## config.mk

```make
export PLATFORM = ihp-sg13g2
export DESIGN_NAME = bnn_layer_sequencer_flat
export DESIGN_NICKNAME = d
export VERILOG_FILES = /design/src/rtl/bnn_layer_sequencer_if.sv /design/src/rtl/bnn_layer_sequencer.sv /design/src/flat_wrapper.sv
export SDC_FILE = /design/constraint.sdc
export NUM_CORES = 1
export LEC_CHECK = 0
export BUFFER_PORTS_ARGS = -buffer_cell sg13g2_buf_2
export CAP_MARGIN = 20
export CELL_PAD_IN_SITES_DETAIL_PLACEMENT = 0
export CELL_PAD_IN_SITES_GLOBAL_PLACEMENT = 1
export CORE_MARGIN = 17
export CORE_UTILIZATION = 40
export CTS_BUF_LIST = sg13g2_buf_8
export DETAILED_ROUTE_END_ITERATION = 12
export GPL_TIMING_DRIVEN = 0
export MAX_ROUTING_LAYER = Metal4
export PLACE_DENSITY = 0.84
export SLEW_MARGIN = 40
export SYNTH_ARGS = -nofsm -noshare
export SYNTH_HDL_FRONTEND = slang
export SYNTH_SLANG_ARGS = --single-unit
```

## constraint.sdc

```tcl
create_clock -name clk -period 1.5 [get_ports clk]
set_input_delay 0.225 -clock clk [delete_from_list [all_inputs] [get_ports clk]]
set_output_delay 0.225 -clock clk [all_outputs]
set_load 0.01 [all_outputs]
```

## src/rtl/bnn_layer_sequencer_if.sv

```systemverilog
// ============================================================================
// Module   : bnn_layer_sequencer_if
// Brief    : Control/datapath bundle between a BNN layer sequencer and its
//            pixel/weight registers, popcount datapath and activation store.
// Revision : 1.0
// ============================================================================
`default_nettype none

interface bnn_layer_sequencer_if #(
  parameter int N_IN    = 784,
  parameter int CHUNK_W = 16,
  parameter int N_OUT   = 32
);
  localparam int NCHUNK = N_IN / CHUNK_W;
  localparam int ACC_W  = $clog2(N_IN + 1);
  localparam int PC_W   = $clog2(CHUNK_W + 1);
  localparam int CA_W   = (NCHUNK > 1) ? $clog2(NCHUNK) : 1;
  localparam int WA_W   = (N_OUT * NCHUNK > 1) ? $clog2(N_OUT * NCHUNK) : 1;
  localparam int NO_W   = (N_OUT > 1) ? $clog2(N_OUT) : 1;

  logic             start;
  logic [ACC_W-1:0] thresh;
  logic             rd_en;
  logic [CA_W-1:0]  chunk_addr;
  logic [WA_W-1:0]  w_addr;
  logic [PC_W-1:0]  pop_cnt;
  logic             out_we;
  logic [NO_W-1:0]  out_addr;
  logic             out_bit;
  logic             busy;
  logic             done;

  modport master (
    input  start, thresh, pop_cnt,
    output rd_en, chunk_addr, w_addr, out_we, out_addr, out_bit, busy, done
  );

  modport slave (
    output start, thresh, pop_cnt,
    input  rd_en, chunk_addr, w_addr, out_we, out_addr, out_bit, busy, done
  );
endinterface

`default_nettype wire

```

## src/rtl/bnn_layer_sequencer.sv

```systemverilog
// ============================================================================
// Module   : bnn_layer_sequencer
// Brief    : Walks every output neuron over every input chunk of one binary
//            FC layer, accumulates XNOR-popcounts and writes threshold bits.
// Revision : 1.0
// ============================================================================
`default_nettype none

module bnn_layer_sequencer #(
  parameter int N_IN    = 784,
  parameter int CHUNK_W = 16,
  parameter int N_OUT   = 32
) (
  input  wire logic               clk,
  input  wire logic               rst_n,
  bnn_layer_sequencer_if.master   bus
);
  localparam int NCHUNK = N_IN / CHUNK_W;
  localparam int ACC_W  = $clog2(N_IN + 1);
  localparam int PC_W   = $clog2(CHUNK_W + 1);
  localparam int CA_W   = (NCHUNK > 1) ? $clog2(NCHUNK) : 1;
  localparam int WA_W   = (N_OUT * NCHUNK > 1) ? $clog2(N_OUT * NCHUNK) : 1;
  localparam int NO_W   = (N_OUT > 1) ? $clog2(N_OUT) : 1;

  localparam logic [CA_W-1:0] CHUNK_LAST  = CA_W'(NCHUNK - 1);
  localparam logic [NO_W-1:0] NEURON_LAST = NO_W'(N_OUT - 1);

  typedef enum logic [2:0] {
    S_IDLE     = 3'd0,
    S_RUN      = 3'd1,
    S_ACC_LAST = 3'd2,
    S_WRITE    = 3'd3,
    S_DONE     = 3'd4
  } state_t;

  state_t           r_state;
  state_t           w_state_nxt;
  logic [NO_W-1:0]  r_neuron;
  logic [NO_W-1:0]  w_neuron_nxt;
  logic [CA_W-1:0]  r_chunk;
  logic [CA_W-1:0]  w_chunk_nxt;
  logic [ACC_W-1:0] r_acc;
  logic             r_pv;
  logic             r_first_d;

  logic             w_rd_en;
  logic             w_out_we;
  logic             w_busy;
  logic             w_done;

  always_ff @(posedge clk or negedge rst_n) begin
    if (!rst_n) begin
      r_state <= S_IDLE;
    end else begin
      r_state <= w_state_nxt;
    end
  end

  always_comb begin
    w_state_nxt  = r_state;
    w_neuron_nxt = r_neuron;
    w_chunk_nxt  = r_chunk;
    w_rd_en      = 1'b0;
    w_out_we     = 1'b0;
    w_busy       = 1'b0;
    w_done       = 1'b0;
    case (r_state)
      S_IDLE: begin
        if (bus.start) begin
          w_state_nxt  = S_RUN;
          w_neuron_nxt = '0;
          w_chunk_nxt  = '0;
        end
      end
      S_RUN: begin
        w_rd_en = 1'b1;
        w_busy  = 1'b1;
        if (r_chunk == CHUNK_LAST) begin
          w_chunk_nxt = '0;
          w_state_nxt = S_ACC_LAST;
        end else begin
          w_chunk_nxt = r_chunk + CA_W'(1);
        end
      end
      S_ACC_LAST: begin
        w_busy      = 1'b1;
        w_state_nxt = S_WRITE;
      end
      S_WRITE: begin
        w_busy   = 1'b1;
        w_out_we = 1'b1;
        if (r_neuron == NEURON_LAST) begin
          w_state_nxt = S_DONE;
        end else begin
          w_neuron_nxt = r_neuron + NO_W'(1);
          w_state_nxt  = S_RUN;
        end
      end
      S_DONE: begin
        w_done      = 1'b1;
        w_state_nxt = S_IDLE;
      end
      default: begin
        w_state_nxt = S_IDLE;
      end
    endcase
  end

  // Pop counts arrive one cycle after the read; the first chunk of a neuron
  // overwrites acc so no separate clear cycle is spent between neurons.
  always_ff @(posedge clk or negedge rst_n) begin
    if (!rst_n) begin
      r_neuron  <= '0;
      r_chunk   <= '0;
      r_acc     <= '0;
      r_pv      <= 1'b0;
      r_first_d <= 1'b0;
    end else begin
      r_neuron  <= w_neuron_nxt;
      r_chunk   <= w_chunk_nxt;
      r_pv      <= w_rd_en;
      r_first_d <= w_rd_en && (r_chunk == '0);
      if (r_pv) begin
        r_acc <= r_first_d ? ACC_W'(bus.pop_cnt) : r_acc + ACC_W'(bus.pop_cnt);
      end
    end
  end

  assign bus.rd_en      = w_rd_en;
  assign bus.chunk_addr = w_rd_en ? r_chunk : '0;
  assign bus.w_addr     = w_rd_en ? (WA_W'(r_neuron) * WA_W'(NCHUNK) + WA_W'(r_chunk)) : '0;
  assign bus.out_we     = w_out_we;
  assign bus.out_addr   = w_out_we ? r_neuron : '0;
  assign bus.out_bit    = w_out_we && (r_acc >= bus.thresh);
  assign bus.busy       = w_busy;
  assign bus.done       = w_done;

endmodule

`default_nettype wire

```

## src/flat_wrapper.sv

```systemverilog
// flat-port wrapper written by rule: the top's interface ports become plain ports
module bnn_layer_sequencer_flat 
#(
  parameter int N_IN    = 784,
  parameter int CHUNK_W = 16,
  parameter int N_OUT   = 32
)
  (clk, rst_n, bus_start, bus_thresh, bus_pop_cnt, bus_rd_en, bus_chunk_addr, bus_w_addr, bus_out_we, bus_out_addr, bus_out_bit, bus_busy, bus_done);
  bnn_layer_sequencer_if #(.N_IN(N_IN), .CHUNK_W(CHUNK_W), .N_OUT(N_OUT)) bus_i ();
  input  wire logic clk;
  input  wire logic rst_n;
  input wire logic [$bits(bus_i.start)-1:0] bus_start;
  input wire logic [$bits(bus_i.thresh)-1:0] bus_thresh;
  input wire logic [$bits(bus_i.pop_cnt)-1:0] bus_pop_cnt;
  output wire logic [$bits(bus_i.rd_en)-1:0] bus_rd_en;
  output wire logic [$bits(bus_i.chunk_addr)-1:0] bus_chunk_addr;
  output wire logic [$bits(bus_i.w_addr)-1:0] bus_w_addr;
  output wire logic [$bits(bus_i.out_we)-1:0] bus_out_we;
  output wire logic [$bits(bus_i.out_addr)-1:0] bus_out_addr;
  output wire logic [$bits(bus_i.out_bit)-1:0] bus_out_bit;
  output wire logic [$bits(bus_i.busy)-1:0] bus_busy;
  output wire logic [$bits(bus_i.done)-1:0] bus_done;
  assign bus_i.start = bus_start;
  assign bus_i.thresh = bus_thresh;
  assign bus_i.pop_cnt = bus_pop_cnt;
  assign bus_rd_en = bus_i.rd_en;
  assign bus_chunk_addr = bus_i.chunk_addr;
  assign bus_w_addr = bus_i.w_addr;
  assign bus_out_we = bus_i.out_we;
  assign bus_out_addr = bus_i.out_addr;
  assign bus_out_bit = bus_i.out_bit;
  assign bus_busy = bus_i.busy;
  assign bus_done = bus_i.done;
  bnn_layer_sequencer #(.N_IN(N_IN), .CHUNK_W(CHUNK_W), .N_OUT(N_OUT)) u_core (.clk(clk), .rst_n(rst_n), .bus(bus_i));
endmodule
```

## ihp-sg13g2_excerpts/config.mk

```make
# From ihp-sg13g2/config.mk (excerpt)
# The design's config.mk overrides what is set with ?=.
export DONT_USE_CELLS += \
sg13g2_lgcp_1 \
sg13g2_sighold \
sg13g2_slgcp_1 \
sg13g2_dfrbp_2
export CORE_MARGIN ?= 17.5
export PLACE_DENSITY ?= 0.65
export MIN_ROUTING_LAYER    ?= Metal2
export MAX_ROUTING_LAYER    ?= Metal5
```

## ihp-sg13g2_excerpts/tech.lef

```lef
# From ihp-sg13g2/lef/sg13g2_tech.lef (excerpt)
LAYER Metal2
  TYPE ROUTING ;
  DIRECTION VERTICAL ;
  PITCH 0.48 ;
  WIDTH 0.20 ;
END Metal2
LAYER Metal3
  TYPE ROUTING ;
  DIRECTION HORIZONTAL ;
  PITCH 0.42 ;
  WIDTH 0.20 ;
END Metal3
LAYER Metal4
  TYPE ROUTING ;
  DIRECTION VERTICAL ;
  PITCH 0.48 ;
  WIDTH 0.20 ;
END Metal4
LAYER Metal5
  TYPE ROUTING ;
  DIRECTION HORIZONTAL ;
  PITCH 0.42 ;
  WIDTH 0.20 ;
END Metal5
# From ihp-sg13g2/lef/sg13g2_stdcell.lef (excerpt)
SITE CoreSite
  CLASS CORE ;
  SIZE 0.48 BY 3.78 ;
END CoreSite
```

## ihp-sg13g2_excerpts/setRC.tcl

```tcl
# From ihp-sg13g2/setRC.tcl (excerpt)
# kohm/um and pF/um, for estimates until the routed wires are extracted.
set_layer_rc -layer Metal2 -resistance 2.53519E-03 -capacitance 1.69121E-04
set_layer_rc -layer Metal3 -resistance 1.54329E-03 -capacitance 1.82832E-04
set_layer_rc -layer Metal4 -resistance 6.31424E-04 -capacitance 1.66454E-04
set_layer_rc -layer Metal5 -resistance 6.84051E-04 -capacitance 8.57431E-05
set_wire_rc -signal -resistance 2.07259E-03 -capacitance 1.73072E-04
set_wire_rc -clock -resistance 2.48603E-03 -capacitance 1.44812E-04
```

## ihp-sg13g2_excerpts/cells.lib

```liberty
/* Excerpt of the cell library that the flow read, with its values unchanged. Cells: for some kinds
   of gate, the type with the most total area after synthesis. Some cells of the worst setup path
   after layout are included. Delay tables are given for some arcs of that path, cut to the rows and
   columns near its slews and loads. Further tables are examples, with their first few index points
   only. Other cells, attributes and tables are omitted. */
/* ihp-sg13g2/lib/sg13g2_stdcell_typ_1p20V_25C.lib */
library (sg13g2_stdcell_typ_1p20V_25C) {
  delay_model : table_lookup;
  capacitive_load_unit (1,pf);
  leakage_power_unit : "1pW";
  time_unit : "1ns";
  voltage_unit : "1V";
  input_threshold_pct_fall : 50;
  input_threshold_pct_rise : 50;
  nom_temperature : 25;
  nom_voltage : 1.2;
  output_threshold_pct_fall : 50;
  output_threshold_pct_rise : 50;
  slew_lower_threshold_pct_fall : 20;
  slew_lower_threshold_pct_rise : 20;
  slew_upper_threshold_pct_fall : 80;
  slew_upper_threshold_pct_rise : 80;
  operating_conditions (sg13g2_stdcell_typ_1p20V_25C) {
    process : 1;
    temperature : 25;
    voltage : 1.2;
  }
  power_lut_template (POWER_7x7ds1) {
    variable_1 : input_transition_time;
    variable_2 : total_output_net_capacitance;
  }
  lu_table_template (TIMING_DELAY_7x7ds1) {
    variable_1 : input_net_transition;
    variable_2 : total_output_net_capacitance;
  }
  power_lut_template (passive_POWER_7x1ds1) {
    variable_1 : input_transition_time;
  }
  cell (sg13g2_a21oi_2) {
    area : 14.5152;
    pin (Y) {
      direction : "output";
      function : "!((A1*A2)+B1)";
      timing () {
        related_pin : "A2";
        timing_sense : negative_unate;
        timing_type : combinational;
        cell_rise (TIMING_DELAY_7x7ds1) {
          index_1 ("0.0186, 0.0966, 0.174");
          index_2 ("0.001, 0.0468, 0.078");
          values ( \
            "0.0509954, 0.185723, 0.276053", \
            "0.0785486, 0.218856, 0.309313", \
            "0.0945351, 0.246691, 0.338073" \
          );
        }
      }
    }
    pin (A1) {
      direction : "input";
      capacitance : 0.00581304;
    }
    pin (A2) {
      direction : "input";
      capacitance : 0.00608028;
    }
    pin (B1) {
      direction : "input";
      capacitance : 0.00564011;
    }
  }
  cell (sg13g2_buf_1) {
    area : 7.2576;
    pin (X) {
      direction : "output";
      function : "A";
      timing () {
        related_pin : "A";
        timing_sense : positive_unate;
        timing_type : combinational;
        cell_rise (TIMING_DELAY_7x7ds1) {
          index_1 ("0.0186, 0.0966, 0.174");
          index_2 ("0.001, 0.0234");
          values ( \
            "0.0497009, 0.115315", \
            "0.0829743, 0.149228", \
            "0.103788, 0.170779" \
          );
        }
      }
    }
    pin (A) {
      direction : "input";
      capacitance : 0.00226339;
    }
  }
  cell (sg13g2_buf_2) {
    area : 9.072;
    pin (X) {
      direction : "output";
      function : "A";
      timing () {
        related_pin : "A";
        timing_sense : positive_unate;
        timing_type : combinational;
        cell_rise (TIMING_DELAY_7x7ds1) {
          index_1 ("0.0966, 0.174, 0.3294");
          index_2 ("0.001, 0.0468, 0.078");
          values ( \
            "0.0935084, 0.164723, 0.20844", \
            "0.117733, 0.190429, 0.234213", \
            "0.152792, 0.229717, 0.272788" \
          );
        }
      }
    }
    pin (A) {
      direction : "input";
      capacitance : 0.00261926;
    }
  }
  cell (sg13g2_dfrbpq_1) {
    area : 48.9888;
    cell_leakage_power : 510.516;
    pin (Q) {
      direction : "output";
      function : "IQ";
    }
    pin (CLK) {
      direction : "input";
      capacitance : 0.00276968;
      internal_power () {
        rise_power (passive_POWER_7x1ds1) {
          index_1 ("0.0186, 0.0966");
          values ( \
            "0.0110468, 0.0106605" \
          );
        }
      }
    }
    pin (D) {
      direction : "input";
      capacitance : 0.00141962;
    }
    pin (RESET_B) {
      direction : "input";
      capacitance : 0.00508666;
    }
    ff (IQ,IQN) {
      clear : "RESET_B'";
      clocked_on : "CLK";
      next_state : "D";
    }
  }
  cell (sg13g2_dfrbpq_2) {
    area : 50.8032;
    pin (Q) {
      direction : "output";
      function : "IQ";
      timing () {
        related_pin : "CLK";
        timing_sense : non_unate;
        timing_type : rising_edge;
        cell_rise (TIMING_DELAY_7x7ds1) {
          index_1 ("0.0186, 0.0966, 0.174");
          index_2 ("0.001, 0.0468");
          values ( \
            "0.167479, 0.239245", \
            "0.205028, 0.276785", \
            "0.230715, 0.302456" \
          );
        }
      }
    }
    pin (CLK) {
      direction : "input";
      capacitance : 0.00277906;
    }
    pin (D) {
      direction : "input";
      capacitance : 0.00142328;
    }
    pin (RESET_B) {
      direction : "input";
      capacitance : 0.00513072;
    }
    ff (IQ,IQN) {
      clear : "RESET_B'";
      clocked_on : "CLK";
      next_state : "D";
    }
  }
  cell (sg13g2_inv_1) {
    area : 5.4432;
    pin (Y) {
      direction : "output";
      function : "!(A)";
      timing () {
        related_pin : "A";
        timing_sense : negative_unate;
        timing_type : combinational;
        cell_fall (TIMING_DELAY_7x7ds1) {
          index_1 ("0.0186, 0.0966, 0.174");
          index_2 ("0.001, 0.0234, 0.039");
          values ( \
            "0.0198838, 0.0721482, 0.106608", \
            "0.0396842, 0.11785, 0.155482", \
            "0.0504068, 0.151895, 0.196172" \
          );
        }
      }
    }
    pin (A) {
      direction : "input";
      capacitance : 0.00286745;
    }
  }
  cell (sg13g2_nor2_1) {
    area : 7.2576;
    cell_leakage_power : 82.9235;
    pin (Y) {
      direction : "output";
      function : "!(A+B)";
    }
    pin (A) {
      direction : "input";
      capacitance : 0.00304068;
    }
    pin (B) {
      direction : "input";
      capacitance : 0.00291906;
    }
  }
  cell (sg13g2_nor4_2) {
    area : 21.7728;
    pin (Y) {
      direction : "output";
      function : "!(A+B+C+D)";
      timing () {
        related_pin : "B";
        timing_sense : negative_unate;
        timing_type : combinational;
        cell_rise (TIMING_DELAY_7x7ds1) {
          index_1 ("0.0186, 0.0966, 0.174");
          index_2 ("0.001, 0.0468");
          values ( \
            "0.106402, 0.381209", \
            "0.131772, 0.407908", \
            "0.148284, 0.429142" \
          );
        }
      }
    }
    pin (A) {
      direction : "input";
      capacitance : 0.00575888;
    }
    pin (B) {
      direction : "input";
      capacitance : 0.00571716;
    }
    pin (C) {
      direction : "input";
      capacitance : 0.00567206;
    }
    pin (D) {
      direction : "input";
      capacitance : 0.00553397;
    }
  }
  cell (sg13g2_o21ai_1) {
    area : 9.072;
    cell_leakage_power : 126.64;
    pin (Y) {
      direction : "output";
      function : "!((A1+A2)*B1)";
      internal_power () {
        related_pin : "B1";
        rise_power (POWER_7x7ds1) {
          index_1 ("0.0186, 0.0966");
          index_2 ("0.001, 0.0234, 0.039");
          values ( \
            "0.00172614, 0.00224959, 0.00224182", \
            "0.00156982, 0.00200902, 0.00204874" \
          );
        }
      }
    }
    pin (A1) {
      direction : "input";
      capacitance : 0.00337155;
    }
    pin (A2) {
      direction : "input";
      capacitance : 0.0033406;
    }
    pin (B1) {
      direction : "input";
      capacitance : 0.00320963;
    }
  }
}
```

; ---- After elaboration in Yosys (flattened, before gate mapping)
; Index checks and enable logic that the tools add are counted.
[word_totals]
ff_bits = 26
input_bits = 18
[op_classes]
addsub = 4
n_mul = 1
n_lt_le_gt_ge = 1
n_eq_ne = 9
n_mux = 18
n_reduce_logical = 10
[ops]
columns = operator, n
row1 = 6-bit two-way mux, 3
row2 = 5-bit two-way mux, 3
row3 = 3-bit one-hot mux with 4 select lines, 1
row4 = 6-bit one-hot mux with 2 select lines, 1
row5 = 11-bit by 6-bit adder with 11-bit output, 1
row6 = 5-bit by 6-bit multiplier with 11-bit output (second input constant), 1
row7 = 11-bit two-way mux, 1
row8 = 10-bit by 5-bit adder with 10-bit output, 1
row9 = 10-bit greater-or-equal comparator, 1
row10 = 10-bit two-way mux, 1
row11 = 5-bit one-hot mux with 2 select lines, 1
row12 = 3-bit two-way mux, 3
row13 = 6-bit by 1-bit adder with 6-bit output (second input constant), 1
row14 = 3-bit by 2-bit equality test with 1-bit output (second input constant), 2
row15 = 6-bit equality test (second input constant), 1
row16 = 6-bit zero test, 1
row17 = 5-bit by 1-bit adder with 5-bit output (second input constant), 1
row18 = 5-bit equality test (second input constant), 1
row19 = 1-bit two-way mux, 4
row20 = 2-bit inequality test (second input constant), 2
row21 = 2-bit AND reduction, 2
row22 = 2-bit nonzero test, 2
row23 = 3-bit by 1-bit equality test with 1-bit output (second input constant), 1
row24 = 3-bit equality test (second input constant), 1
row25 = other kinds (5), 6

; ---- Logic depth before layout (Yosys ltp)
[logic_depth]
depth_word = 3
ltp_mapped = 9
ltp_nobuf = 8

; ---- Least setup slack after synthesis
; OpenSTA, ideal clock, no wires.
[synth_timing]
kind = register -> output
start = reg u_core.r_neuron[0]
end = out bus_w_addr[8]
arrival_ps = 1285
required_time_ps = 1275
setup_slack_ps = -10
path_stages_with_launch = 10
path_buffers = 1
path_cell_list = dfrbpq_1 -> buf_8 -> a21o_1 -> a221oi_1 -> nor2_2 -> a21oi_1 -> a21oi_2 -> nand4_1 -> and4_1 -> mux2_1
[synth_via]
elab_chain_len = 3
[synth_lines]
columns = item, line
row1 = start: declaration, bnn_layer_sequencer.sv:38  ; logic [NO_W-1:0] r_neuron;
row2 = start signal: assignment, bnn_layer_sequencer.sv:119  ; r_neuron <= w_neuron_nxt;
row3 = 5-bit by 6-bit multiplier with 11-bit output, bnn_layer_sequencer.sv:131  ; assign bus.w_addr = w_rd_en ? (WA_W'(r_neuron) * WA_W'(NCHUNK) + WA_W'(r_chunk)) : '0;
row4 = 11-bit by 6-bit adder with 11-bit output, bnn_layer_sequencer.sv:131
row5 = 11-bit two-way mux, bnn_layer_sequencer.sv:131
row6 = end: declaration, flat_wrapper.sv:17  ; output wire logic [$bits(bus_i.w_addr)-1:0] bus_w_addr;
; Every way passes these cells.

; ---- Final worst setup path
[layout_timing]
start = reg u_core.r_neuron[0]
end = out bus_w_addr[9]
; The elaborated chain is that of the path after synthesis.

; ---- Cells and area after synthesis, for the excerpt's cell types
[synth_cell_usage]
columns = lib_cell, n, area_um2
row1 = dfrbpq_1, 26, 1273.7
row2 = o21ai_1, 43, 390.1
row3 = nor2_1, 47, 341.1
row4 = inv_1, 27, 147.0
row5 = buf_1, 15, 108.9
row6 = buf_2, 2, 18.1
row7 = a21oi_2, 1, 14.5
row8 = other types (23), 193, 2037.2
row9 = total, 354, 4330.6

; ---- Slew, load and delay along the final worst setup path
; Loads are pin plus wire capacitance. Wire resistance can move a delay away from a plain table lookup.
[layout_path_start]
kind = register -> output
launch_clk_at_ns = 0.1411
[layout_arcs]
columns = lib_cell, pins, edges, input_wire_delay_ns, input_transition_ns, output_load_pF, arc_delay_ns, out_arrival_ns
row1 = dfrbpq_2, CLK to Q, rise to rise, 0.0000, 0.0283, 0.0238, 0.2078, 0.3489
row2 = buf_8, A to X, rise to rise, 0.0002, 0.0600, 0.0376, 0.0903, 0.4394
row3 = buf_1, A to X, rise to rise, 0.0003, 0.0327, 0.0116, 0.0869, 0.5266
row4 = inv_1, A to Y, rise to fall, 0.0001, 0.0558, 0.0291, 0.1069, 0.6336
row5 = a221oi_1, A2 to Y, fall to rise, 0.0002, 0.0972, 0.0067, 0.2003, 0.8341
row6 = a21oi_1, B1 to Y, rise to fall, 0.0001, 0.1497, 0.0110, 0.0929, 0.9271
row7 = a21oi_2, A2 to Y, fall to rise, 0.0001, 0.0869, 0.0220, 0.1388, 1.0660
row8 = buf_1, A to X, rise to rise, 0.0003, 0.1193, 0.0074, 0.1081, 1.1744
row9 = buf_1, A to X, rise to rise, 0.0000, 0.0420, 0.0061, 0.0745, 1.2490
row10 = a22oi_1, A1 to Y, rise to fall, 0.0001, 0.0345, 0.0065, 0.0750, 1.3240
row11 = nor4_2, B to Y, fall to rise, 0.0000, 0.0682, 0.0039, 0.1402, 1.4643
row12 = buf_2, A to X, rise to rise, 0.0000, 0.0994, 0.0124, 0.1121, 1.5764
[layout_capture]
arrival_ns = 1.5765
required_time_ns = 1.2750
setup_slack_ns = -0.3015

==> results by group <==
STA
  – Final hold vios: 0
  – Maximum clock rate: 555.1 MHz
  – Final Skew: 3.591 ps
  – Final Cycle Share: 1.201
  – Relative slew slack: 0.7671
  – Setup-failing EPs final: 8
  – Min cycle time layout: 1802 ps
  – Max-fanout violation count: 0
  – Slew @ Worst Pin: 583.9 ps
  – Max-slew violations: 0
  – RSZ-0062 raised after global routing: true
  – Final worst slack: -301.5 ps

Route
  – Antenna-violating nets left: 0
  – DR WL/cell: 23.79 µm
  – Vias: 2,990
  – DR DRC count: 0
  – Final wirelength: 11,490 µm
  – Initial drt markers: 288
  – 1st-pass router iterations: 5
  – Vias per cell: 6.190

Floorplanning
  – Die H: 138.1 µm
  – Initial cell density of the core: 0.4093
  – # IOs: 45
  – Core ar.: 10,580 µm²
  – Die width: 138.1 µm
  – Die area: 19,060 µm²
  – Cell row count: 27
  – Tap Cells: 0

Logic synthesis
  – Avg Cell Area, Syn: 12.23 µm²
  – Top cell type's share of synthesized area: 0.2941
  – Yosys cell types: 30
  – Synthesized area: 4331 µm²
  – Xor-xnor portion of the synthesized cell area: 0.07374
  – Main combinational cell family by area after synthesis: simple AND/OR/NAND/NOR gates
  – Synthesized net count: 372
  – Synth Flop Type: dfrbpq_1
  – Top cells by area, synth: dfrbpq_1 29%, o21ai_1 9.0%, nor2_1 7.9%, xnor2_1 6.4%, a21oi_1 4.6%
  – Number of synthesized register bits: 26
  – Cells after synthesis: 354
  – Post-synthesis compound-gate area fraction: 0.2287
  – Post-synthesis mux area share: 0.01257
  – Simple-gate share of the synthesized area: 0.3205
  – Register area share after synthesis: 0.2941
  – Area leader, netlist: dfrbpq_1
  – Ys Warns: 1

Power and ir drop
  – Total power: 4.775 mW
  – VDD IR max: 13.98 mV
  – Leakage: 331.5 nW
  – Cell Pwr Density: 837.6 nW/µm²

Hold path
  – Hold path start: u_core.r_acc[9]
  – Worst min-delay path category: flip-flop to flip-flop
  – Hold Crit Endpoint: u_core.r_acc[9]
  – Number of cells on the worst hold path: 2

CTS
  – CTS tree: done
  – Num CTS Buffers: 5
  – Post-CTS Hold Buffers: 0
  – Clock transition at path regs: 30 ps
  – Clock latency on the worst-skew pair: 140 ps
  – CTS H-tree depth: 2
  – # clock sinks: 26
  – Root buf cell: buf_8
  – Clock Tree Buf Depth: 2

Place
  – GP Congestion: 0.5813
  – Pre-CTS setup slack: -395.1 ps
  – Detailed Place HPWL: 8197 µm
  – Port bufs: 44

Run
  – Max Cap Viol: 0

Finish
  – Commonest non-fill, non-tap cell in the layout: buf_1
  – Nets: 501
  – Fill count: 647
  – ANT cells: 0
  – Multi-input gate area: 2872 µm²
  – Reg area: 1294 µm²
  – Core Util, Final: 0.5388
  – Layout cell share with drive strength beyond 1: 0.2422
  – Area grow syn2layout: 31.63%
  – Most frequent cells in the layout: 68 x buf_1, 63 x buf_2, 43 x o21ai_1

Outcome
  – Failing checks: setup timing
  – Outcome: finished with violations

Worst setup path
  – CP Class: flip-flop to output port
  – Worst R2R End: u_core.r_acc[7]
  – Internal reg-to-reg setup slack: 30 ps
  – Worst R2R Path Depth: 10
  – Worst R2R Start: u_core.r_acc[0]
  – Worst setup SP type: flip-flop
  – Worst path arrival time: 1580 ps
  – CP Capture Type: output port
  – Crit path max fanout: 7
  – Worst EP required: 1270 ps

GRT
  – Largest net degree at the start of global routing: 9
  – First-pass GRT wire length: 18,090 µm
  – Antenna violations before repair: 0
  – Vias in the first global route: 2,909
  – GRT overflow: 0
  – Total Routing Usage GR: 0.1116
critical path: stages (launching register included):
cell and delay (ps):
dfrbpq_2 210, buf_8 90, buf_1 90, inv_1 110, a221oi_1 200, a21oi_1 90
a21oi_2 140, buf_1 110, buf_1 70, a22oi_1 70, nor4_2 140, buf_2 110
Yosys cell counts (6+ instances only):
| cell | count |
|---|---|
| a21o_1 | 9 |
| a21oi_1 | 22 |
| a221oi_1 | 12 |
| a22oi_1 | 9 |
| and2_1 | 11 |
| buf_1 | 15 |
| dfrbpq_1 | 26 |
| inv_1 | 27 |
| nand2_1 | 26 |
| nand2b_1 | 7 |
| nand3_1 | 16 |
| nand4_1 | 6 |
| nor2_1 | 47 |
| nor2b_1 | 11 |
| nor3_1 | 17 |
| o21ai_1 | 43 |
| xnor2_1 | 19 |
logic make-up after synthesis:
kind of cell           count (synthesis)
XOR/XNOR                              22
AO/OA/AOI/OAI                         96
AND/OR/NAND/NOR                      161
multiplexers                           3
flip-flops                            26
buffers and inverters                 46
timing repair:
| item | in CTS | in global routing |
|---|---|---|
| setup buffers | 50 | 24 |
| pin swaps | 29 | 33 |
| setup endpoints to repair | 26 | 28 |
| gates resized for setup | 47 | 28 |
| hold endpoints to repair | 0 | 0 |
power by group:
part / switching [mW] / internal [mW] / total [mW]
clock: 0.176 / 0.250 / 0.427
combinational: 1.57 / 1.22 / 2.79
sequential: 0.205 / 1.35 / 1.56
per-layer routing:
layer   share of wire  track usage  wire length (µm)  vias to the layer above
Metal1              -            -                 -                     1508
Metal4          0.095      0.01196              1087                        0
Metal3           0.37       0.1088              4305                      180
Metal2           0.53       0.2148              6097                     1302
Metal5              0            -                 0                        -
metrics by stage:
| stage | setup TNS, ps | instance area, µm² | cells | hold slack, ps |
|---|---|---|---|---|
| final | -1472 | 5701 | 483 | 304.8 |
| after global routing | -2494 | 5701 | 483 | 313.8 |
| after CTS | -1385 | 5489 | 471 | 296.8 |
| after detailed placement | -1910 | 4883 | 419 | 300.7 |
| after global placement | -896.4 | 4730 | 398 | 291.5 |
| after floorplan | -9.966 | 4331 | 354 | 273.5 |
state kept, by name, summed over array words and instances, names as in the netlist:
| name | cells |
|---|---|
| u_core.r_pv | 1 |
| u_core.r_chunk | 6 |
| u_core.r_acc | 10 |
| u_core.r_first_d | 1 |
| u_core.r_neuron | 5 |
| u_core.r_state | 3 |
final cells by class:
cell class	instances	area share
Multi-Input combinational cell	282	0.5038
Sequential cell	26	0.2269
Timing Repair Buffer	127	0.1999
Inverter	28	0.02896
Clock buffer	5	0.02069
Buffer	13	0.01782
Clock inverter	2	0.001910
worst max path at each step:
stage	start	to	slack, ps	depth (start not counted)
after floorplan	u_core.r_neuron[0]	bus_w_addr[8]	-10	9
after global placement	u_core.r_neuron[0]	bus_w_addr[8]	-230	10
after detailed placement	u_core.r_neuron[0]	bus_w_addr[8]	-400	12
after CTS	u_core.r_neuron[0]	bus_w_addr[8]	-250	11
after global routing	u_core.r_neuron[0]	bus_w_addr[9]	-400	11
final	u_core.r_neuron[0]	bus_w_addr[9]	-300	11
Power figures use the tool's default switching activity.
